--- src/rtl/spi_ctrl_pkg.sv ---
// spi_ctrl_pkg: shared state encoding, command-byte field positions and defaults for spi_reg_ctrl
package spi_ctrl_pkg;

    typedef enum logic [2:0] {
        S_IDLE,
        S_CMD,
        S_RD_FETCH,
        S_RD_WAIT,
        S_RD_STREAM,
        S_WR_STREAM
    } state_t;

    localparam int DEF_WIDTH  = 8;
    localparam int DEF_ADDR_W = 7;

    // Command byte layout: {rw, addr[ADDR_W-1:0]}
    localparam int RW_BIT   = DEF_WIDTH - 1;
    localparam int ADDR_MSB = DEF_ADDR_W - 1;
    localparam int ADDR_LSB = 0;

    localparam logic [DEF_WIDTH-1:0] DEF_IDLE_BYTE = 8'hA5;

endpackage

--- src/rtl/spi_reg_ctrl_sync_edge.sv ---
// sync_edge: 2-flop synchroniser with rise/fall strobes.
//   clk, rst_n : clock, async active-low reset (all flops reset to RST_VAL)
//   d          : asynchronous input
//   q          : synchronised level
//   rise, fall : one-cycle strobes on synchronised edges
module sync_edge #(
    parameter logic RST_VAL = 1'b1
) (
    input  logic clk,
    input  logic rst_n,
    input  logic d,
    output logic q,
    output logic rise,
    output logic fall
);

    logic meta, sync, prev;

    always_ff @(posedge clk or negedge rst_n) begin
        if (!rst_n) begin
            meta <= RST_VAL;
            sync <= RST_VAL;
            prev <= RST_VAL;
        end else begin
            meta <= d;
            sync <= meta;
            prev <= sync;
        end
    end

    assign q    = sync;
    assign rise = sync & ~prev;
    assign fall = ~sync & prev;

endmodule

--- src/rtl/spi_reg_ctrl.sv ---
// spi_reg_ctrl: turns the SPI slave byte stream into register-file reads/writes.
//   clk, rst_n          : clock, async active-low reset
//   ss_n                : raw slave select (async)
//   byte_done, rx_byte  : slave byte-complete level and received byte
//   tx_byte             : next byte for the slave to shift out
//   reg_addr/wdata/we/re, reg_rdata : register-file access port
//   busy, frame_cnt, err: frame bookkeeping
module spi_reg_ctrl
    import spi_ctrl_pkg::*;
#(
    parameter int                WIDTH     = DEF_WIDTH,
    parameter int                ADDR_W    = DEF_ADDR_W,
    parameter int                NUM_REGS  = 64,
    parameter int                READ_LAT  = 1,
    parameter logic [WIDTH-1:0]  IDLE_BYTE = DEF_IDLE_BYTE
) (
    input  logic              clk,
    input  logic              rst_n,
    input  logic              ss_n,
    input  logic              byte_done,
    input  logic [WIDTH-1:0]  rx_byte,
    output logic [WIDTH-1:0]  tx_byte,
    output logic [ADDR_W-1:0] reg_addr,
    output logic [WIDTH-1:0]  reg_wdata,
    output logic              reg_we,
    output logic              reg_re,
    input  logic [WIDTH-1:0]  reg_rdata,
    output logic              busy,
    output logic [15:0]       frame_cnt,
    output logic              err
);

    localparam logic [ADDR_W:0] NREGS = (ADDR_W+1)'(NUM_REGS);
    localparam logic [1:0]      LAT   = 2'(READ_LAT);

    state_t            state, state_n;
    logic              ss_sync, ss_rise, ss_fall;
    logic              byte_done_q, byte_ev, oor;
    logic              cmd_seen, cmd_seen_n, wr_inc, wr_inc_n;
    logic [1:0]        cnt, cnt_n;
    logic [WIDTH-1:0]  tx_n, wdata_n;
    logic [ADDR_W-1:0] addr_n;
    logic              we_n, re_n, err_n;
    logic [15:0]       fcnt_n;

    sync_edge #(.RST_VAL(1'b1)) u_ss (
        .clk  (clk),
        .rst_n(rst_n),
        .d    (ss_n),
        .q    (ss_sync),
        .rise (ss_rise),
        .fall (ss_fall)
    );

    assign busy    = ~ss_sync;
    assign byte_ev = byte_done & ~byte_done_q;
    assign oor     = {1'b0, reg_addr} >= NREGS;

    always_ff @(posedge clk or negedge rst_n) begin
        if (!rst_n) begin
            state       <= S_IDLE;
            byte_done_q <= 1'b1;
            tx_byte     <= IDLE_BYTE;
            reg_addr    <= '0;
            reg_wdata   <= '0;
            reg_we      <= 1'b0;
            reg_re      <= 1'b0;
            err         <= 1'b0;
            frame_cnt   <= '0;
            cmd_seen    <= 1'b0;
            wr_inc      <= 1'b0;
            cnt         <= '0;
        end else begin
            state       <= state_n;
            byte_done_q <= byte_done;
            tx_byte     <= tx_n;
            reg_addr    <= addr_n;
            reg_wdata   <= wdata_n;
            reg_we      <= we_n;
            reg_re      <= re_n;
            err         <= err_n;
            frame_cnt   <= fcnt_n;
            cmd_seen    <= cmd_seen_n;
            wr_inc      <= wr_inc_n;
            cnt         <= cnt_n;
        end
    end

    always_comb begin
        state_n    = state;
        tx_n       = tx_byte;
        // a write strobe is issued at the current address; the bump follows a cycle later
        addr_n     = wr_inc ? reg_addr + 1'b1 : reg_addr;
        wdata_n    = reg_wdata;
        we_n       = 1'b0;
        re_n       = 1'b0;
        err_n      = 1'b0;
        fcnt_n     = frame_cnt;
        cmd_seen_n = cmd_seen;
        wr_inc_n   = 1'b0;
        cnt_n      = cnt + 1'b1;
        case (state)
            S_IDLE: if (ss_fall) state_n = S_CMD;
            S_CMD: if (byte_ev) begin
                addr_n     = rx_byte[ADDR_W-1:0];
                cmd_seen_n = 1'b1;
                state_n    = rx_byte[WIDTH-1] ? S_RD_FETCH : S_WR_STREAM;
            end
            S_RD_FETCH: begin
                // out-of-range reads never reach the register file
                re_n    = ~oor;
                cnt_n   = '0;
                state_n = S_RD_WAIT;
            end
            S_RD_WAIT: if (cnt == LAT) begin
                tx_n    = oor ? IDLE_BYTE : reg_rdata;
                err_n   = oor;
                state_n = S_RD_STREAM;
            end
            S_RD_STREAM: if (byte_ev) begin
                addr_n  = reg_addr + 1'b1;
                state_n = S_RD_FETCH;
            end
            S_WR_STREAM: if (byte_ev) begin
                wdata_n  = rx_byte;
                we_n     = ~oor;
                err_n    = oor;
                wr_inc_n = 1'b1;
            end
            default: state_n = S_IDLE;
        endcase
        // frame end wins over everything except a write landing in the same cycle
        if (ss_rise) begin
            state_n    = S_IDLE;
            tx_n       = IDLE_BYTE;
            re_n       = 1'b0;
            err_n      = (state == S_WR_STREAM) & err_n;
            fcnt_n     = frame_cnt + {15'd0, cmd_seen_n};
            cmd_seen_n = 1'b0;
        end
    end

endmodule

--- config.mk ---
export PLATFORM = asap7
export DESIGN_NAME = spi_reg_ctrl
export DESIGN_NICKNAME = d
export VERILOG_FILES = /design/src/rtl/spi_ctrl_pkg.sv /design/src/rtl/spi_reg_ctrl_sync_edge.sv /design/src/rtl/spi_reg_ctrl.sv
export SDC_FILE = /design/constraint.sdc
export NUM_CORES = 1
export LEC_CHECK = 0
export CAP_MARGIN = 10
export CELL_PAD_IN_SITES_DETAIL_PLACEMENT = 1
export CELL_PAD_IN_SITES_GLOBAL_PLACEMENT = 1
export CORE_ASPECT_RATIO = 0.9
export CORE_MARGIN = 2
export CORE_UTILIZATION = 50
export CORNER = WC
export CTS_CLUSTER_SIZE = 40
export DETAILED_ROUTE_END_ITERATION = 10
export DONT_BUFFER_PORTS = 1
export PLACE_DENSITY = 0.84
export SLEW_MARGIN = 5
export SYNTH_ARGS = -nofsm -noshare
export SYNTH_HDL_FRONTEND = slang
export SYNTH_SLANG_ARGS = --single-unit
export TNS_END_PERCENT = 50
--- constraint.sdc ---
# times in ps, capacitances in fF
create_clock -name clk -period 585 [get_ports clk]
set_clock_uncertainty 15 [all_clocks]
set_input_delay 29.25 -clock clk [delete_from_list [all_inputs] [get_ports clk]]
set_output_delay 29.25 -clock clk [all_outputs]
set_load 2 [all_outputs]
**Word-level counts from Yosys, hierarchy flattened**

Cells that the tools add are included.

- Bits of input ports: 20
- Bits in writable memories: 0
- Output and inout bits: 43
- Bits in latches: 0
- Logic and storage cells: 73
- Bits in registers: 53
- Memory bits (read-only): 0
- Memories kept: 0

- Mux-type cells: 29
- Divide/modulo/power cells: 0
- Reductions and logical operators: 6
- Bitwise logic cells: 8
- Multiply operators: 0
- Order comparisons: 1
- Shifts and indexed selects: 0
- Add/subtract/negate cells: 3
- Eq/ne operators: 11

Operators by type and width:

| operator | count |
|---|---|
| 2-to-1 mux 8 bit | 4 |
| 2-to-1 mux 7 bit | 3 |
| 2-to-1 mux 3 bit | 6 |
| one-hot mux 3 bit (6 select lines) | 1 |
| adder 16 x 1 -> 16 bit | 1 |
| one-hot mux 7 bit (2 select lines) | 1 |
| 2-to-1 mux 1 bit | 12 |
| inequality test 3 bit (second input constant) | 4 |
| adder 7 x 1 -> 7 bit (second input constant) | 1 |
| >= comparator 7 bit (second input constant) | 1 |
| equality test 3 x 2 -> 1 bit (second input constant) | 2 |
| equality test 3 bit (second input constant) | 2 |
| AND reduction 5 bit | 1 |
| AND 1 bit | 4 |
| NOT 1 bit | 4 |
| AND reduction 2 bit | 2 |
| nonzero test 2 bit | 2 |
| equality test 3 x 1 -> 1 bit (second input constant) | 1 |
| zero test 3 bit | 1 |
| adder 2 x 1 -> 2 bit (second input constant) | 1 |
| equality test 2 x 1 -> 1 bit (second input constant) | 1 |
| 2-to-1 mux 2 bit | 1 |
| inequality test 2 bit (second input constant) | 1 |
| one-hot mux 1 bit (2 select lines) | 1 |

**Logic depth before layout (Yosys ltp)**

Gate-level depths: netlist (run 1).

- Depth in word-level cells: 6
- Mapped depth: 7
- Mapped depth without buffers: 5

**Cells and area by module**

A second synthesis (run 1) with hierarchy kept.

- Cells, all modules: 262
- Area total of the unflattened synthesis: 38.856 sq um

Modules (own cells, without submodules):

| module | times used | cells each | seq. area each (sq um) | area each (sq um) |
|---|---|---|---|---|
| spi_reg_ctrl | 1 | 254 | 18.954 | 37.310 |
| sync_edge | 1 | 8 | 1.137 | 1.545 |

**Worst setup path before layout (run 1)**

OpenSTA, ideal clock, no wires.

- Kind: register to register
- Start: reg frame_cnt[0]
- End: reg frame_cnt[13]
- Buffers on the path: 1
- Library setup time: 38.2 ps
- Required time: 531.8 ps
- Clock period less this slack: 451.0 ps
- Arrival: 397.8 ps
- Cell stages (with the launch flop): 7
- Slack: 134.0 ps
- Cells stage by stage: DFFASRHQNx1 -> OR3x1 -> OR5x1 -> OR3x1 -> BUFx6f -> OR5x1 -> XNOR2x1

- Word-level cells in the longest chain between the ends: 1

Ends and longest elaborated chain:

| item | line | source |
|---|---|---|
| from (decl) | spi_reg_ctrl.sv:29 | `output logic [15:0] frame_cnt,` |
| from (signal assigned) | spi_reg_ctrl.sv:82 | `frame_cnt <= fcnt_n;` |
| adder 16 x 1 -> 16 bit | spi_reg_ctrl.sv:138 | `fcnt_n = frame_cnt + {15'd0, cmd_seen_n};` |

No other way between the ends.
A chain may end at the register's enable or synchronous reset.

**Worst setup path in the final report (run 1)**

- Start: reg state[0]
- End: reg tx_byte[3]

- Word-level cells in the longest chain between the ends: 3

Ends and longest elaborated chain:

| item | line | source |
|---|---|---|
| from (decl) | spi_reg_ctrl.sv:36 | `state_t state, state_n;` |
| from (signal assigned) | spi_reg_ctrl.sv:74 | `state <= state_n;` |
| equality test 3 x 2 -> 1 bit | spi_reg_ctrl.sv:102 | `case (state)` |
| nonzero test 2 bit (no line) | - |  |
| AND reduction 2 bit (no line) | - |  |
| to (signal assigned) | spi_reg_ctrl.sv:76 | `tx_byte <= tx_n;` |
| to (decl) | spi_reg_ctrl.sv:22 | `output logic [WIDTH-1:0] tx_byte,` |

No other way between the ends.

==> results of run 1 <==
[layout make-up]
class,instances,share of cell area (%)
Inverter,56,5.08
Timing Repair Buffer,79,12.4
Tie cell,53,4.80
Clock inverter,1,0.211
Multi-Input combinational cell,134,30.8
Clock buffer,7,1.54
Sequential cell,53,41.6
Tap cell,60,3.63
[through the flow]
stage | cells | total power [mW] | hold slack [ps]
floorplan | 309 | 0.215 | -28.6
global placement | 359 | 0.242 | -17.6
detailed placement | 359 | 0.244 | -16.0
CTS | 443 | 0.303 | 5.22
global route | 443 | 0.316 | 4.34
finish | 443 | 0.305 | 5.47
[cells by family (layout without fill, tap and decap cells)]
family | Yosys count | count (layout)
AND/OR/NAND/NOR | 73 | 73
flip-flops | 53 | 53
AO/OA/AOI/OAI | 42 | 42
XOR/XNOR | 19 | 19
buffers and inverters | 69 | 143
other | 1 | 53
[worst min-delay path by stage]
stage                     from  slack (ps)      endpoint
global route        rx_byte[0]           4   reg_addr[0]
global placement         rst_n         -18   byte_done_q
CTS                      rst_n           5        cnt[0]
finish                   rst_n           5  reg_wdata[2]
detailed placement       rst_n         -16     u_ss.prev
floorplan                rst_n         -29   byte_done_q
[power breakdown]
part | switching [mW] | internal [mW]
Sequential | 0.0202 | 0.109
Clock | 0.0268 | 0.0181
Combinational | 0.0677 | 0.0625
[synthesized netlist by cell type (all sizes together)]
cell type,number,area [um^2]
INV,56,2.45
DFFASRHQN,53,20.1
XNOR2,19,3.09
AND2,16,1.40
OR3,15,1.31
BUF,13,1.06
AO21,11,0.962
NOR2,10,0.875
AND3,7,0.612
AO32,7,0.816
OR4,7,0.744
NAND2,6,0.525
AOI21,5,0.583
OA211,5,0.583
OR2,5,0.467
AO221,4,0.583
AOI22,4,0.583
OA21,3,0.306
OR5,3,0.350
AND4,1,0.102
AND5,1,0.117
AO222,1,0.175
NAND3,1,0.160
NOR3,1,0.160
OA31,1,0.219
OAI21,1,0.117
TIEHI,1,0.0437
[repair_timing]
item / CTS / global route
endpoints found under the hold margin: 83 / 0
setup endpoints to repair: 0 / 0
setup buffers: 0 / 0
hold buffers: 76 / 0
[worst reg2reg max path, stage by stage (launching register included)]
cell and delay (ps):
DFFASRHQNx1 158, INVx1 62, NAND2x1 33, OR3x1 71, NOR3x1 67, AO32x1 61
BUFx2 29
[routing by layer]
layer | part of all wire, % | track usage [%] | wire [um]
M7 | 0 | 0 | 0
M5 | 5.9 | 2.11 | 54
M4 | 10 | 2.70 | 92
M3 | 50 | 14.7 | 459
M6 | 0 | 0 | 0
M2 | 34 | 13.2 | 313
[sequential cells by signal, summed over array words and instances (netlist names)]
name,flops
u_ss.meta,1
reg_wdata,8
frame_cnt,16
u_ss.prev,1
u_ss.q,1
reg_addr,7
byte_done_q,1
reg_re,1
state,3
cnt,2
reg_we,1
err,1
tx_byte,8
wr_inc,1
cmd_seen,1
[layout by cell type (no fill, tap or decap)]
| cell type | count |
|---|---|
| INVx1 | 56 |
| AO21x1 | 11 |
| AO221x1 | 4 |
| AO32x1 | 7 |
| OA211x2 | 5 |
| BUFx8 | 3 |
| OR5x1 | 3 |
| DFFASRHQNx1 | 53 |
| TIEHIx1 | 53 |
| OR2x2 | 4 |
| XNOR2x2 | 16 |
| BUFx10 | 1 |
| XNOR2x1 | 3 |
| OAI21x1 | 1 |
| AND5x1 | 1 |
| OR4x2 | 2 |
| AND2x2 | 16 |
| AND3x1 | 7 |
| INVx5 | 1 |
| OR4x1 | 5 |
| AND4x1 | 1 |
| NOR2x1 | 10 |
| AOI21x1 | 5 |
| AOI22x1 | 4 |
| OA21x2 | 3 |
| OA31x2 | 1 |
| AO222x2 | 1 |
| OR2x4 | 1 |
| BUFx2 | 82 |
| OR3x1 | 15 |
| NAND3x1 | 1 |
| NAND2x1 | 6 |
| NOR3x1 | 1 |
==> reports/results.ini, run 1 <==
[critical_path]
rr_worst_depth = 6
critPathSlowestCell = DFFASRHQNx1
ff2ff_setup_slack_ps = 67
crit_path_max_fanout = 12
path_depth = 6
endpoint = tx_byte[3]
arrival_ps = 567
critPathBufInv = 2
cp-startpoint = state[0]
setup.worst_path.start_class = flip-flop
worstPathRequired_ps = 634
r2r_end = tx_byte[3]
path_class = flip-flop to flip-flop
endpoint_kind = flip-flop
max_stage_delay_ps = 158
crit_chain = INVx1, NAND2x1, OR3x1, NOR3x1, AO32x1, BUFx2
r2r_start = state[0]
cp_top_family = simple AND/OR/NAND/NOR gates

[cts]
h-tree-depth = 2
cts.sinks = 53
cts_buffer_depth = 2
clk_latency_ps = 87
path_clk_slew_ps = 75
cts_buffers = 5
root_buffer = BUFx2
cts_tree = built

[cells_and_area]
n_fill_cell = 565
diodes = 0
multi_input_area_um2 = 14.8
nets = 402
drive_gt1_share_pct = 35.5
area_growth_pct = 25.4
finalCoreUtilization_pct = 64.9
regArea_um2 = 20.1
post-route-cell-area_um2 = 48.3

[routing]
routed_via_density = 6.17
drt-total-wl_um = 919
routedWlPerCell_um = 2.07
drt_iter0_drc = 48
drc = 0
dr.pass1.iters = 3
vias = 2735
ant_nets = 0

[synth]
seq_area_frac_synth_pct = 52.2
yosys_warnings = 1
synth_compound_area_share_pct = 12.8
syn_inst = 257
syn_avg_cell_area_um2 = 0.150
yosysUniqueCellTypes = 32
synthXorXnorAreaFrac_pct = 8.03
syn_area_um2 = 38.5
synth_seq_cells = 53
yosys.area_share.simple_pct = 17.7
synth_comb_area_leader = simple AND/OR/NAND/NOR gates
yosys.area_share.adder_pct = 0

[place]
port_buffers = 0
place.gp.congestion = 0.548
dpl.hpwl_um = 590
dpl_worst_slack_ps = 112
place_area_um2 = 41.7

[sta]
worst_slew_pin_slew_ps = 139
rsz0062_at_grt = no
period_share_pct = 88.6
max_freq_mhz = 1930
finalCriticalPeriod_ps = 518
hold_viol = 0
drv_slew = 0
setup_tns_ps = 0
max_slew_margin_pct = 56.5
fin_ws_ps = 67.0
setup_viol = 0

[job]
maxCapViolCount = 0

[die]
rows = 30
die_x_um = 13.2
core_um2 = 74.4
start_util_pct = 51.8
dieArea_um2 = 163
ios = 63
die_h_um = 12.3

[status]
outcome = finished, final reports clean

[power]
powerDensity_nw_per_um2 = 6310
leakage_nw = 448
peakVddDrop_v = 0.00181

[global_routing]
grt_max_degree = 54
overflow = 0
first_global_vias = 2704
grt_pass1_wl_mm = 1.42
grt_util_all_layers_pct = 6.75

[worst_hold_path]
worstHoldPathType = primary input to async pin

Note: power is estimated with default switching activity, not from simulation.
==> run 2: changes to the inputs <==
ABC_AREA = 1   (was unset)
HOLD_SLACK_MARGIN = 3.0   (was unset)
TNS_END_PERCENT = unset   (was 50)
==> run 2 against run 1 <==
Against the previous run:
- sequential power decreased by 6%
- clock power decreased by 12%
- largest power group unchanged
- die area increased by 4.8%
- power decreased by 2.1%
- largest cell class unchanged
- routed wire length increased by 7.4%
- synthesized cell count increased by 8.9%
- register-to-register slack improved by 51 ps
- sequential share of layout area decreased by 3.0 points
==> reports/results.ini, run 2 <==
[cells_and_area]
biggestRegsByFlops = frame_cnt (16), reg_wdata (8), tx_byte (8)
nets = 439  ; +9.2%
area_growth_pct = 26.2
top_register = frame_cnt
final_common_cell = BUFx2
n_fill_cell = 618  ; +9.4%
diodes = 0  ; unchanged
post_layout_nonfiller_instances = 482  ; +8.8%
final_cell_mix = BUFx2 (85), INVx1 (60), DFFASRHQNx1 (53), TIEHIx1 (53), NOR2x1 (29)
drive_gt1_share_pct = 33.3  ; -2.2 points
largest_reg_flops = 16  ; unchanged
post-route-cell-area_um2 = 52.0  ; +7.8%

[synth]
netlist.area_leader.share_pct = 48.8  ; -3.4 points
synthFlopType = DFFASRHQNx1
yosysMostFrequentCell = INVx1
syn_area_um2 = 41.2  ; +7.0%
synth_seq_cells = 53  ; unchanged
yosys_warnings = 1  ; unchanged
synth_area_leaders = DFFASRHQNx1 (49%), INVx1 (6.4%), NOR2x1 (6.2%)
synthTopCellsByCount = INVx1 (60), DFFASRHQNx1 (53), NOR2x1 (29)
yosys.area_share.simple_pct = 21.9  ; +4.2 points
yosysUniqueCellTypes = 35  ; +9.4%
synthXorXnorAreaFrac_pct = 5.91  ; -2.1 points
syn_inst = 280  ; +8.9%
yosys.area_share.adder_pct = 0  ; unchanged
syn_avg_cell_area_um2 = 0.147  ; -1.7%
seq_area_frac_synth_pct = 48.8  ; -3.4 points
synth_comb_area_leader = simple AND/OR/NAND/NOR gates
synth_area_leader_cell = DFFASRHQNx1
async_flop_share_pct = 100  ; unchanged
synth_compound_area_share_pct = 15.6  ; +2.8 points

[sta]
finalHoldWorstSlack_ps = 6.97  ; +1.50 ps
worst_slew_pin_slew_ps = 129  ; -9.93 ps
period_share_pct = 79.8  ; -8.7 points
fin_ws_ps = 118  ; +51.0 ps
setup_tns_ps = 0  ; unchanged
max_slew_margin_pct = 59.6  ; +3.1 points
max_freq_mhz = 2140  ; +11%
rsz0062_at_grt = no
drv_slew = 0  ; unchanged
setup_viol = 0  ; unchanged
hold_viol = 0  ; unchanged
finalCriticalPeriod_ps = 467  ; -51.0 ps

[critical_path]
critPathBufInv = 3  ; +1
path_class = flip-flop to flip-flop
crit_chain = INVx1, AND3x4, AND2x2, NOR2x1, INVx2, AO21x1, AO22x1, BUFx2
endpoint = reg_addr[2]
r2r_end = reg_addr[2]
setup.worst_path.start_class = flip-flop
cp-startpoint = state[2]
r2r_start = state[2]
worstPathRequired_ps = 632  ; -2 ps
endpoint_kind = flip-flop
ff2ff_setup_slack_ps = 118  ; +51 ps
rr_worst_depth = 8  ; +2
max_stage_delay_ps = 147  ; -11 ps
critPathSlowestCell = DFFASRHQNx1
path_depth = 8  ; +2
arrival_ps = 514  ; -53 ps
cp_top_family = flip-flops
crit_path_max_fanout = 6  ; -6

[routing]
wl_m4_um = 90  ; -2.2%
routed_via_density = 6.01  ; -2.7%
vias = 2895  ; +5.9%
dr_wl_m3_um = 518  ; +13%
routedWlPerCell_um = 2.05  ; -1.3%
drt_iter0_drc = 56  ; +17%
drc = 0  ; unchanged
dr.pass1.iters = 3  ; unchanged
wl_m2_um = 333  ; +6.4%
ant_nets = 0  ; unchanged
drt-total-wl_um = 987  ; +7.4%

[global_routing]
first_global_vias = 2942  ; +8.8%
grt_util_all_layers_pct = 7.10  ; +0.35 points
grt_pass1_wl_mm = 1.56  ; +9.8%
grt_max_degree = 54  ; unchanged
overflow = 0  ; unchanged

[cts]
cts_buffer_depth = 2  ; unchanged
cts_buffers = 5  ; unchanged
root_buffer = BUFx2
h-tree-depth = 2  ; unchanged
clk_latency_ps = 90  ; +3 ps
path_clk_slew_ps = 77  ; +2 ps
cts_tree = built
cts.sinks = 53  ; unchanged

[die]
ios = 63  ; unchanged
rows = 31  ; +3.3%
dieArea_um2 = 171  ; +4.8%
start_util_pct = 51.8  ; about the same
die_h_um = 12.6  ; +2.3%
core_um2 = 79.5  ; +7.0%
die_x_um = 13.6  ; +2.4%

[power]
leakage_nw = 494  ; +10%
powerDensity_nw_per_um2 = 5740  ; -9.1%
peakVddDrop_v = 0.00219  ; +21%

[status]
outcome = finished, final reports clean

[place]
place_area_um2 = 45.1  ; +8.3%
dpl.hpwl_um = 644  ; +9.2%
port_buffers = 0  ; unchanged
place_inst = 392  ; +9.2%
place.gp.congestion = 0.549  ; +0.29%
dpl_worst_slack_ps = 136  ; +23.4 ps

[job]
maxCapViolCount = 0  ; unchanged

[worst_hold_path]
worstHoldPathType = primary input to flip-flop

-- run 2: cell count changes after synthesis, moves of 6 or more --
cell / delta
OR3x1: -13
AO22x1: +7
XOR2x2: +13
BUFx2: -10
XNOR2x2: -16
NAND2x1: +7
AO32x1: -6
AO21x1: +9
NOR2x1: +19
-- run 2: what timing repair did --
action / CTS / global route
hold buffers: 81 / 1
hold endpoints to repair: 83 / 1
setup buffers: 0 / 0
-- run 2: routing by layer --
| metal | part of all wire (%) | GRT usage, % | vias up |
|---|---|---|---|
| M1 | - | - | 1096 |
| M2 | 34 | 14.4 | 1583 |
| M3 | 52 | 15.4 | 172 |
| M4 | 9.1 | 2.29 | 42 |
| M5 | 4.5 | 2.24 | 2 |
| M6 | 0 | 0 | 0 |
| M7 | 0 | 0 | - |
-- run 2: where the power goes --
part           internal, mW  switching, mW
sequential           0.0995         0.0218
combinational        0.0609         0.0762
clock                0.0128         0.0266
total                 0.173          0.125
-- run 2: worst min path at each step --
stage,startpoint,end,slack [ps],cells after the start
3_5_place_dp,rst_n,tx_byte[0],-17,0
2_1_floorplan,rst_n,byte_done_q,-29,0
6_report,rx_byte[7],reg_wdata[7],7,4
4_1_cts,rx_byte[7],reg_wdata[7],3,4
3_3_place_gp,rst_n,tx_byte[0],-15,0
5_1_grt,rx_byte[7],reg_wdata[7],4,4
-- run 2: kinds of logic after synthesis --
| logic type | after synthesis |
|---|---|
| and+or+nand+nor | 85 |
| buffers and inverters | 68 |
| AOI/OAI and AO/OA | 58 |
| DFF | 53 |
| xor gates and xnor gates | 15 |
| other | 1 |
-- run 2: per-stage QoR --
stage	util [%]	power, mW
after CTS	65.3	0.298
after global routing	65.4	0.311
after global placement	56.7	0.240
final	65.4	0.298
after floorplan	-	0.229
after detailed placement	56.7	0.243
-- run 2: worst register-to-register path, stage delays in order, from the launching register on --
cell and delay, ps:
DFFASRHQNx1 147, INVx1 40, AND3x4 53, AND2x2 38
NOR2x1 31, INVx2 27, AO21x1 30, AO22x1 32
BUFx2 27
-- run 2: layout make-up --
class | count | area [um^2] | area share [%]
clock buffer | 6 | 0.539 | 1.04
tie | 53 | 2.32 | 4.46
multi-input combinational | 158 | 17.9 | 34.4
timing repair buffer | 82 | 6.18 | 11.9
sequential | 53 | 20.1 | 38.6
clock inverter | 2 | 0.160 | 0.308
tap | 62 | 1.81 | 3.48
inverter | 66 | 3.02 | 5.80
